<file path="src/rtl/macro_wb_sched.sv">
// Wishbone scheduler: forwards one user-area transaction at a time to a tile macro,
// bounds every access with a timeout and owns the pad-ring control/status registers.
module macro_wb_sched #(
  parameter int unsigned NUM_MACROS = 4,
  parameter int unsigned IDX_W      = 2,
  parameter logic [7:0]  BASE_ADDR  = 8'h30,
  parameter int unsigned TIMEOUT    = 64
) (
  input  logic                       wb_clk_i,
  input  logic                       wb_rst_i,
  input  logic                       wbs_cyc_i,
  input  logic                       wbs_stb_i,
  input  logic                       wbs_we_i,
  input  logic [3:0]                 wbs_sel_i,
  input  logic [31:0]                wbs_adr_i,
  input  logic [31:0]                wbs_dat_i,
  output logic                       wbs_ack_o,
  output logic [31:0]                wbs_dat_o,
  output logic [NUM_MACROS-1:0]      m_cyc_o,
  output logic [NUM_MACROS-1:0]      m_stb_o,
  output logic                       m_we_o,
  output logic [3:0]                 m_sel_o,
  output logic [31:0]                m_adr_o,
  output logic [31:0]                m_dat_o,
  input  logic [NUM_MACROS-1:0]      m_ack_i,
  input  logic [32*NUM_MACROS-1:0]   m_dat_i,
  output logic [IDX_W-1:0]           io_owner_o,
  output logic                       io_en_o,
  output logic                       irq_o
);

  localparam logic [3:0]  CSR_SLOT = 4'(NUM_MACROS);
  localparam logic [15:0] TO_LAST  = 16'(TIMEOUT - 1);

  typedef enum logic [1:0] {IDLE, ACCESS, RESP} state_t;

  state_t state, state_nxt;

  logic [3:0]            slot;
  logic                  hit, req, is_macro, is_csr;
  logic                  abort, got_ack, tmo;
  logic [NUM_MACROS-1:0] slot_onehot;
  logic [NUM_MACROS-1:0] m_cyc_q;
  logic [31:0]           ack_data, ctrl_val, csr_rdata;
  logic [IDX_W-1:0]      owner_in, owner_clamped;

  logic [3:0]            cur_slot;
  logic [15:0]           timer;
  logic [31:0]           resp_data;
  logic                  csr_pend;
  logic [1:0]            csr_addr;
  logic                  csr_wr_owner, csr_wr_en, csr_clr_to, csr_en_val;
  logic [IDX_W-1:0]      csr_owner_val;
  logic                  status_to;
  logic [3:0]            last_slot;
  logic [15:0]           to_cnt;

  assign slot     = wbs_adr_i[23:20];
  assign hit      = (wbs_adr_i[31:24] == BASE_ADDR);
  assign is_macro = hit && (slot < CSR_SLOT);
  assign is_csr   = hit && (slot == CSR_SLOT);
  // The ack check keeps a still-asserted strobe from being taken as a second request.
  assign req      = (state == IDLE) && wbs_cyc_i && wbs_stb_i && !wbs_ack_o;
  assign abort    = !wbs_cyc_i;
  assign got_ack  = |(m_ack_i & m_cyc_q);
  assign tmo      = (timer == TO_LAST);

  assign owner_in      = wbs_dat_i[IDX_W-1:0];
  assign owner_clamped = (32'(owner_in) >= NUM_MACROS) ? '0 : owner_in;

  assign m_cyc_o = m_cyc_q;
  assign m_stb_o = m_cyc_q;
  assign irq_o   = status_to;

  always_comb begin
    slot_onehot = '0;
    ack_data    = '0;
    for (int k = 0; k < int'(NUM_MACROS); k++) begin
      slot_onehot[k] = (slot == 4'(k));
      if (m_cyc_q[k]) ack_data = m_dat_i[32*k +: 32];
    end
  end

  always_comb begin
    ctrl_val             = '0;
    ctrl_val[IDX_W-1:0]  = io_owner_o;
    ctrl_val[8]          = io_en_o;
    case (csr_addr)
      2'd0:    csr_rdata = ctrl_val;
      2'd1:    csr_rdata = {20'h0, last_slot, 7'h0, status_to};
      2'd2:    csr_rdata = {16'h0, to_cnt};
      default: csr_rdata = {16'h4D53, 8'h00, 8'(NUM_MACROS)};
    endcase
  end

  always_ff @(posedge wb_clk_i or posedge wb_rst_i) begin
    if (wb_rst_i) state <= IDLE;
    else          state <= state_nxt;
  end

  always_comb begin
    state_nxt = state;
    case (state)
      IDLE:    if (req) state_nxt = is_macro ? ACCESS : RESP;
      ACCESS: begin
        if (abort)               state_nxt = IDLE;
        else if (got_ack || tmo) state_nxt = RESP;
      end
      RESP:    state_nxt = IDLE;
      default: state_nxt = IDLE;
    endcase
  end

  // CSR writes are decoded at accept and applied on the edge that raises the ack.
  always_ff @(posedge wb_clk_i or posedge wb_rst_i) begin
    if (wb_rst_i) begin
      wbs_ack_o     <= 1'b0;
      wbs_dat_o     <= '0;
      m_cyc_q       <= '0;
      m_we_o        <= 1'b0;
      m_sel_o       <= '0;
      m_adr_o       <= '0;
      m_dat_o       <= '0;
      io_owner_o    <= '0;
      io_en_o       <= 1'b0;
      cur_slot      <= '0;
      timer         <= '0;
      resp_data     <= '0;
      csr_pend      <= 1'b0;
      csr_addr      <= '0;
      csr_wr_owner  <= 1'b0;
      csr_wr_en     <= 1'b0;
      csr_clr_to    <= 1'b0;
      csr_en_val    <= 1'b0;
      csr_owner_val <= '0;
      status_to     <= 1'b0;
      last_slot     <= '0;
      to_cnt        <= '0;
    end else begin
      wbs_ack_o <= 1'b0;
      wbs_dat_o <= '0;
      case (state)
        IDLE: begin
          if (req) begin
            csr_pend <= is_csr;
            if (is_macro) begin
              m_cyc_q  <= slot_onehot;
              m_we_o   <= wbs_we_i;
              m_sel_o  <= wbs_sel_i;
              m_adr_o  <= {12'h0, wbs_adr_i[19:0]};
              m_dat_o  <= wbs_dat_i;
              cur_slot <= slot;
              timer    <= '0;
            end else if (is_csr) begin
              csr_addr      <= wbs_adr_i[3:2];
              csr_wr_owner  <= wbs_we_i && (wbs_adr_i[3:2] == 2'd0) && wbs_sel_i[0];
              csr_wr_en     <= wbs_we_i && (wbs_adr_i[3:2] == 2'd0) && wbs_sel_i[1];
              csr_clr_to    <= wbs_we_i && (wbs_adr_i[3:2] == 2'd1) && wbs_sel_i[0] && wbs_dat_i[0];
              csr_owner_val <= owner_clamped;
              csr_en_val    <= wbs_dat_i[8];
            end else begin
              resp_data <= 32'hDEAD_0001;
            end
          end
        end
        ACCESS: begin
          if (abort) begin
            m_cyc_q <= '0;
          end else if (got_ack) begin
            m_cyc_q   <= '0;
            resp_data <= ack_data;
          end else if (tmo) begin
            m_cyc_q   <= '0;
            resp_data <= 32'hDEAD_BEEF;
            status_to <= 1'b1;
            last_slot <= cur_slot;
            if (to_cnt != 16'hFFFF) to_cnt <= to_cnt + 16'd1;
          end else begin
            timer <= timer + 16'd1;
          end
        end
        RESP: begin
          wbs_ack_o <= 1'b1;
          wbs_dat_o <= csr_pend ? csr_rdata : resp_data;
          if (csr_pend) begin
            if (csr_wr_owner) io_owner_o <= csr_owner_val;
            if (csr_wr_en)    io_en_o    <= csr_en_val;
            if (csr_clr_to)   status_to  <= 1'b0;
          end
          csr_pend <= 1'b0;
        end
        default: ;
      endcase
    end
  end

endmodule
</file>
<file path="config.mk">
export PLATFORM = ihp-sg13g2
export DESIGN_NAME = macro_wb_sched
export DESIGN_NICKNAME = d
export VERILOG_FILES = /design/src/rtl/macro_wb_sched.sv
export SDC_FILE = /design/constraint.sdc
export NUM_CORES = 1
export LEC_CHECK = 0
export ABC_CLOCK_PERIOD_IN_PS = 4500
export BUFFER_PORTS_ARGS = -buffer_cell sg13g2_buf_2
export CORE_MARGIN = 20
export CORE_UTILIZATION = 50
export CTS_BUF_LIST = sg13g2_buf_8
export CTS_CLUSTER_DIAMETER = 80
export DETAILED_ROUTE_END_ITERATION = 10
export MAX_ROUTING_LAYER = Metal4
export PLACE_DENSITY = 0.9
export REMOVE_ABC_BUFFERS = 1
export SYNTH_ARGS = -nofsm -noshare
export SYNTH_HDL_FRONTEND = slang
export SYNTH_SLANG_ARGS = --single-unit
export TNS_END_PERCENT = 1
</file>
<file path="constraint.sdc">
create_clock -name wb_clk_i -period 4.5 [get_ports wb_clk_i]
set_input_delay 0.225 -clock wb_clk_i [delete_from_list [all_inputs] [get_ports wb_clk_i]]
set_output_delay 0.225 -clock wb_clk_i [all_outputs]
set_load 0.05 [all_outputs]
</file>
# ---- After elaboration in Yosys (flattened, before gate mapping)
# Index checks and enable logic that the tools add are counted.
dict set report word_totals {
  wordCells 127
  output_inout_bits 114
  reg_bits 181
}
dict set report op_classes {
  n_addsub 2
  n_eq_ne 25
  n_bitwise 3
  muxes 40
  reduce_logical 33
  n_lt_le_gt_ge 1
}
# operator n
set op_table {}
lappend op_table {{$mux W32} 12}
lappend op_table {{$pmux W31 S3} 1}
lappend op_table {{$mux W16} 5}
lappend op_table {{$pmux W32 S2} 1}
lappend op_table {{$add A16 B1 Y16 const B} 2}
lappend op_table {{$pmux W16 S2} 1}
lappend op_table {{$mux W4} 5}
lappend op_table {{$ne A2 B2 Y1 const B} 10}
lappend op_table {{$reduce_and A6 Y1} 3}
lappend op_table {{$eq A16 B6 Y1 const B} 1}
lappend op_table {{$ne A16 B16 Y1 const B} 1}
lappend op_table {{$reduce_and A4 Y1} 3}
lappend op_table {{$logic_and A1 B1 Y1} 11}
lappend op_table {{$reduce_and A3 Y1} 3}
lappend op_table {{$eq A4 B2 Y1 const B} 2}
lappend op_table {{$eq A8 B6 Y1 const B} 1}
lappend op_table {{$mux W2} 4}
lappend op_table {{$pmux W4 S2} 1}
lappend op_table {{$mux W1} 7}
lappend op_table {{$eq A2 B1 Y1 const B} 3}
lappend op_table {{$logic_not A2 Y1} 3}
lappend op_table {{$ne A3 B3 Y1 const B} 2}
lappend op_table {{$reduce_bool A2 Y1} 3}
lappend op_table {{$reduce_and A5 Y1} 1}
lappend op_table {{other kinds (14)} 18}

# ---- Longest topological paths before layout
dict set report logic_depth {
  depth_word 7
  mapped_depth 9
}

# ---- Worst setup path after synthesis
# OpenSTA, ideal clock, no wires.
dict set report synth_path {
  kind {register to register}
  from {register m_cyc_q[1] (netlist: m_cyc_o[1])}
  to {register timer[12]}
  n_path_buf 3
  path_stages_with_launch 9
  slack_ns 3.083
  t_arrival_ns 1.295
  period_less_slack_ns 1.417
  path_cell_list {dfrbpq_1 buf_16 a22oi_1 and4_1 buf_1 o21ai_1 buf_2 nor3_1 mux2_1}
}
dict set report synth_via {
  elab_chain_cells 4
}
# item line
set synth_lines {}
lappend synth_lines {{from (decl)} 43} ;# logic [NUM_MACROS-1:0] m_cyc_q;
lappend synth_lines {{from (signal assigned)} 147} ;# m_cyc_q <= slot_onehot;
lappend synth_lines {{$and A4 B4 Y4} 65} ;# assign got_ack = |(m_ack_i & m_cyc_q);
lappend synth_lines {{$reduce_or A4 Y1} 65}
lappend synth_lines {{$ne A2 B2 Y1 (no source line)} n/a}
lappend synth_lines {{$reduce_and A6 Y1 (no source line)} n/a}
lappend synth_lines {{to (signal assigned)} 179} ;# timer <= timer + 16'd1;
lappend synth_lines {{to (decl)} 48} ;# logic [15:0] timer;
# Every way passes these cells.
# A chain may end at the register's enable or synchronous reset.

# ---- Worst setup path in the final report
dict set report layout_path {
  from {register state[1]}
  to {register m_dat_o[9]}
}
dict set report layout_via {
  elab_chain_cells 5
}
# item line
set layout_lines {}
lappend layout_lines {{from (decl)} 37} ;# state_t state, state_nxt;
lappend layout_lines {{from (signal assigned)} 98} ;# else state <= state_nxt;
lappend layout_lines {{$logic_not A2 Y1 *} {63, 142}}
lappend layout_lines {{$logic_and A1 B1 Y1 (3 in a row)} 63} ;# assign req = (state == IDLE) && wbs_cyc_i && wbs_stb_i && !wbs_ack_o;
lappend layout_lines {{$reduce_and A3 Y1 (no source line) *} n/a}
lappend layout_lines {{to (signal assigned)} 151} ;# m_dat_o <= wbs_dat_i;
lappend layout_lines {{to (decl)} 24} ;# output logic [31:0] m_dat_o,
# Mark *: on every way between the ends. The rest lies on a longest branch, timed or not.

==> impl_metrics.yaml <==
outcome:
  status: "finished with violations"
  violations: "fanout limit"
sta:
  finalClockSkew_ps: 9.58
  worstMarginPinSlew_ps: 376
  period_share: 0.430
  slew_violations: 0
  rsz0062_at_grt: "false"
  relSlewSlack: 0.850
  timing.setup.tns_ps: 0
  drv_fanout: 1
  fmax_mhz: 517
  period_minus_slack_ps: 1940
  fin_ws_ps: 2560
  setup_viol: 0
  hold_viol: 0
logic_synthesis:
  yosys.area.top_type_share: 0.550
  synth_seq_area_share: 0.550
  synthTopCellsByArea: "dfrbpq_1, mux2_1, a221oi_1"
  syn_area_um2: 16100
  synthTopCellsByCount: "dfrbpq_1, mux2_1, inv_1"
  syn_avg_cell_area_um2: 18.5
  yosysMostFrequentCell: "dfrbpq_1"
  synthFlopType: "dfrbpq_1"
  synth_cell_type_count: 34
  synth-seq-cells: 181
  syn_inst: 872
  yosysWarnings: 1
  yosysTopAreaCell: "dfrbpq_1"
global_routing:
  grt_max_degree: 17
  grt-ovfl-total: 0
  grt_pass1_wl_mm: 60.3
  antenna_found_initial: 0
  grt_use_total: 0.152
  grt_pass1_vias: 8044
worst_setup_path:
  cp-end-kind: "register"
  arrival_ps: 2120
  worst-path-max-fanout: 8
  criticalPathCategory: "reg -> reg"
  cp-start-kind: "register"
  worstPathRequired_ps: 4680
route:
  num_vias: 7963
  ant_nets: 0
  routed_wirelength_mm: 40.3
  wl_per_cell_um: 32.2
  wl_metal3_mm: 14.8
  drc: 0
  viasPerCell: 6.37
  drt_first_iter_violations: 475
  dr.pass1.iters: 5
  wl_metal2_mm: 23.0
  metal4WireLength_mm: 2.56
place:
  hpwl_mm: 31.8
  place_ws_ps: 2440
  gp_congestion: 0.698
  placed_area_um2: 18800
  port-buffer-count: 306
job:
  cap_violations: 0
layout:
  diodes: 0
  layout-drive-gt1-share: 0.289
  fin_util: 0.643
  finish.instance_area_um2: 20000
  fill_cells: 1505
  syn_to_final_growth_pct: 24.3
  nets: 1447
cts:
  cts_buffers: 49
  cts_buffer_depth: 3
  clock-sinks: 181
  htreeDepth: 5
  ctsHoldBuffers: 0
  cts_tree: "done"
  path_clk_slew_ps: 30
  cts-root-buf: "buf_8"
  postCtsSetupBuffers: 0
  worst_skew_pair.late_latency_ps: 310
  cts_resized: 0
pwr:
  ir_drop_v: 0.00158
  finalPower_mw: 3.58
  p_leak_nw: 832
  pwr_density_cell_nw_per_um2: 179
die:
  io_pins: 319
  die_w_um: 220
  rows: 46
  die_h_um: 220
  start_util: 0.518
  die_area_um2: 48200
  coreArea_um2: 31100
  taps: 0
min_path:
  min_path_type: "in -> reg"
## path summary, 6_finish.rpt
kind | from | endpoint | slack [ps] | cells past startpoint
worst max-delay path | state[1] | m_dat_o[9] | 2560 | 8
min in group asynchronous | wb_rst_i | m_dat_o[3] | 250 | 2
worst min register to register | cur_slot[2] | cur_slot[2] | 280 | 1
max in group asynchronous | wb_rst_i | wbs_dat_o[7] | 3070 | 7
worst max register to register | state[1] | m_dat_o[9] | 2560 | 8
worst min-delay path | wbs_dat_i[12] | m_dat_o[12] | 100 | 2
## worst max-delay path: stages (launching register included)
cell	delay [ps]
dfrbpq_1	230
nand2b_1	160
nor4_1	180
and2_1	210
buf_1	160
buf_1	190
buf_1	220
buf_1	250
mux2_1	210
## per-layer routing
layer / track usage / part of all wire / up-vias
Metal4: 0.00824 / 0.063 / 0
Metal5: - / 0 / -
Metal2: 0.307 / 0.57 / 3670
Metal3: 0.144 / 0.37 / 366
Metal1: - / - / 3927
## metrics by stage
step	hold slack (ps)	instances
2_1_floorplan	255	790
3_3_place_gp	265	1191
3_5_place_dp	269	1191
4_1_cts	82.4	1251
5_1_grt	58.7	1251
6_report	104	1251
## area by class of cell
| type | count | area, um^2 | share of cell area |
|---|---|---|---|
| Clock buffer | 49 | 1160 | 0.0577 |
| Sequential cell | 181 | 8870 | 0.443 |
| Timing Repair Buffer | 401 | 3470 | 0.173 |
| Multi-Input combinational cell | 524 | 6000 | 0.300 |
| Inverter | 73 | 397 | 0.0198 |
| Tie cell | 12 | 87.1 | 0.00435 |
| Clock inverter | 11 | 59.9 | 0.00299 |
## layout by cell type (no fill, tap or decap), types with 2 or more instances in the layout
| cell type | Yosys | routed |
|---|---|---|
| a21o_1 | 10 | 10 |
| a21oi_1 | 44 | 44 |
| a221oi_1 | 36 | 36 |
| a22oi_1 | 31 | 31 |
| and2_1 | 34 | 34 |
| and3_1 | 6 | 6 |
| and4_1 | 10 | 10 |
| buf_1 | 63 | 95 |
| buf_2 | 22 | 306 |
| buf_8 | 4 | 49 |
| dfrbpq_1 | 181 | 181 |
| inv_1 | 73 | 84 |
| mux2_1 | 79 | 79 |
| nand2_1 | 24 | 24 |
| nand2_2 | 2 | 2 |
| nand2b_1 | 8 | 8 |
| nand3_1 | 29 | 29 |
| nand3b_1 | 13 | 13 |
| nand4_1 | 15 | 15 |
| nor2_1 | 24 | 24 |
| nor2b_1 | 28 | 28 |
| nor3_1 | 42 | 42 |
| nor4_1 | 4 | 4 |
| nor4_2 | 3 | 3 |
| o21ai_1 | 53 | 53 |
| or3_1 | 12 | 12 |
| or4_1 | 2 | 2 |
| tielo | 1 | 12 |
| xnor2_1 | 10 | 10 |
| xor2_1 | 3 | 3 |
## sequential cells by signal, summed over array words and instances, names as in the netlist, 2 cells and up
| signal | flops |
|---|---|
| csr_addr | 2 |
| csr_owner_val | 2 |
| cur_slot | 4 |
| io_owner_o | 2 |
| last_slot | 4 |
| m_adr_o | 20 |
| m_cyc_o | 4 |
| m_dat_o | 32 |
| m_sel_o | 4 |
| resp_data | 32 |
| state | 2 |
| timer | 16 |
| to_cnt | 16 |
| wbs_dat_o | 32 |
## cells by family after synthesis
logic type,after synthesis,share of synthesized area
mux,79,0.0890
compound gates,174,0.116
xor+xnor,13,0.0117
simple gates,258,0.156
flops,181,0.550
buf+inv,166,0.0768
other cells,1,0.000450
## power breakdown
group	switching, mW	internal, mW
sequential	0.00465	2.16
clock	0.461	0.804
combinational	0.0896	0.0639
Power figures use the tool's default switching activity.
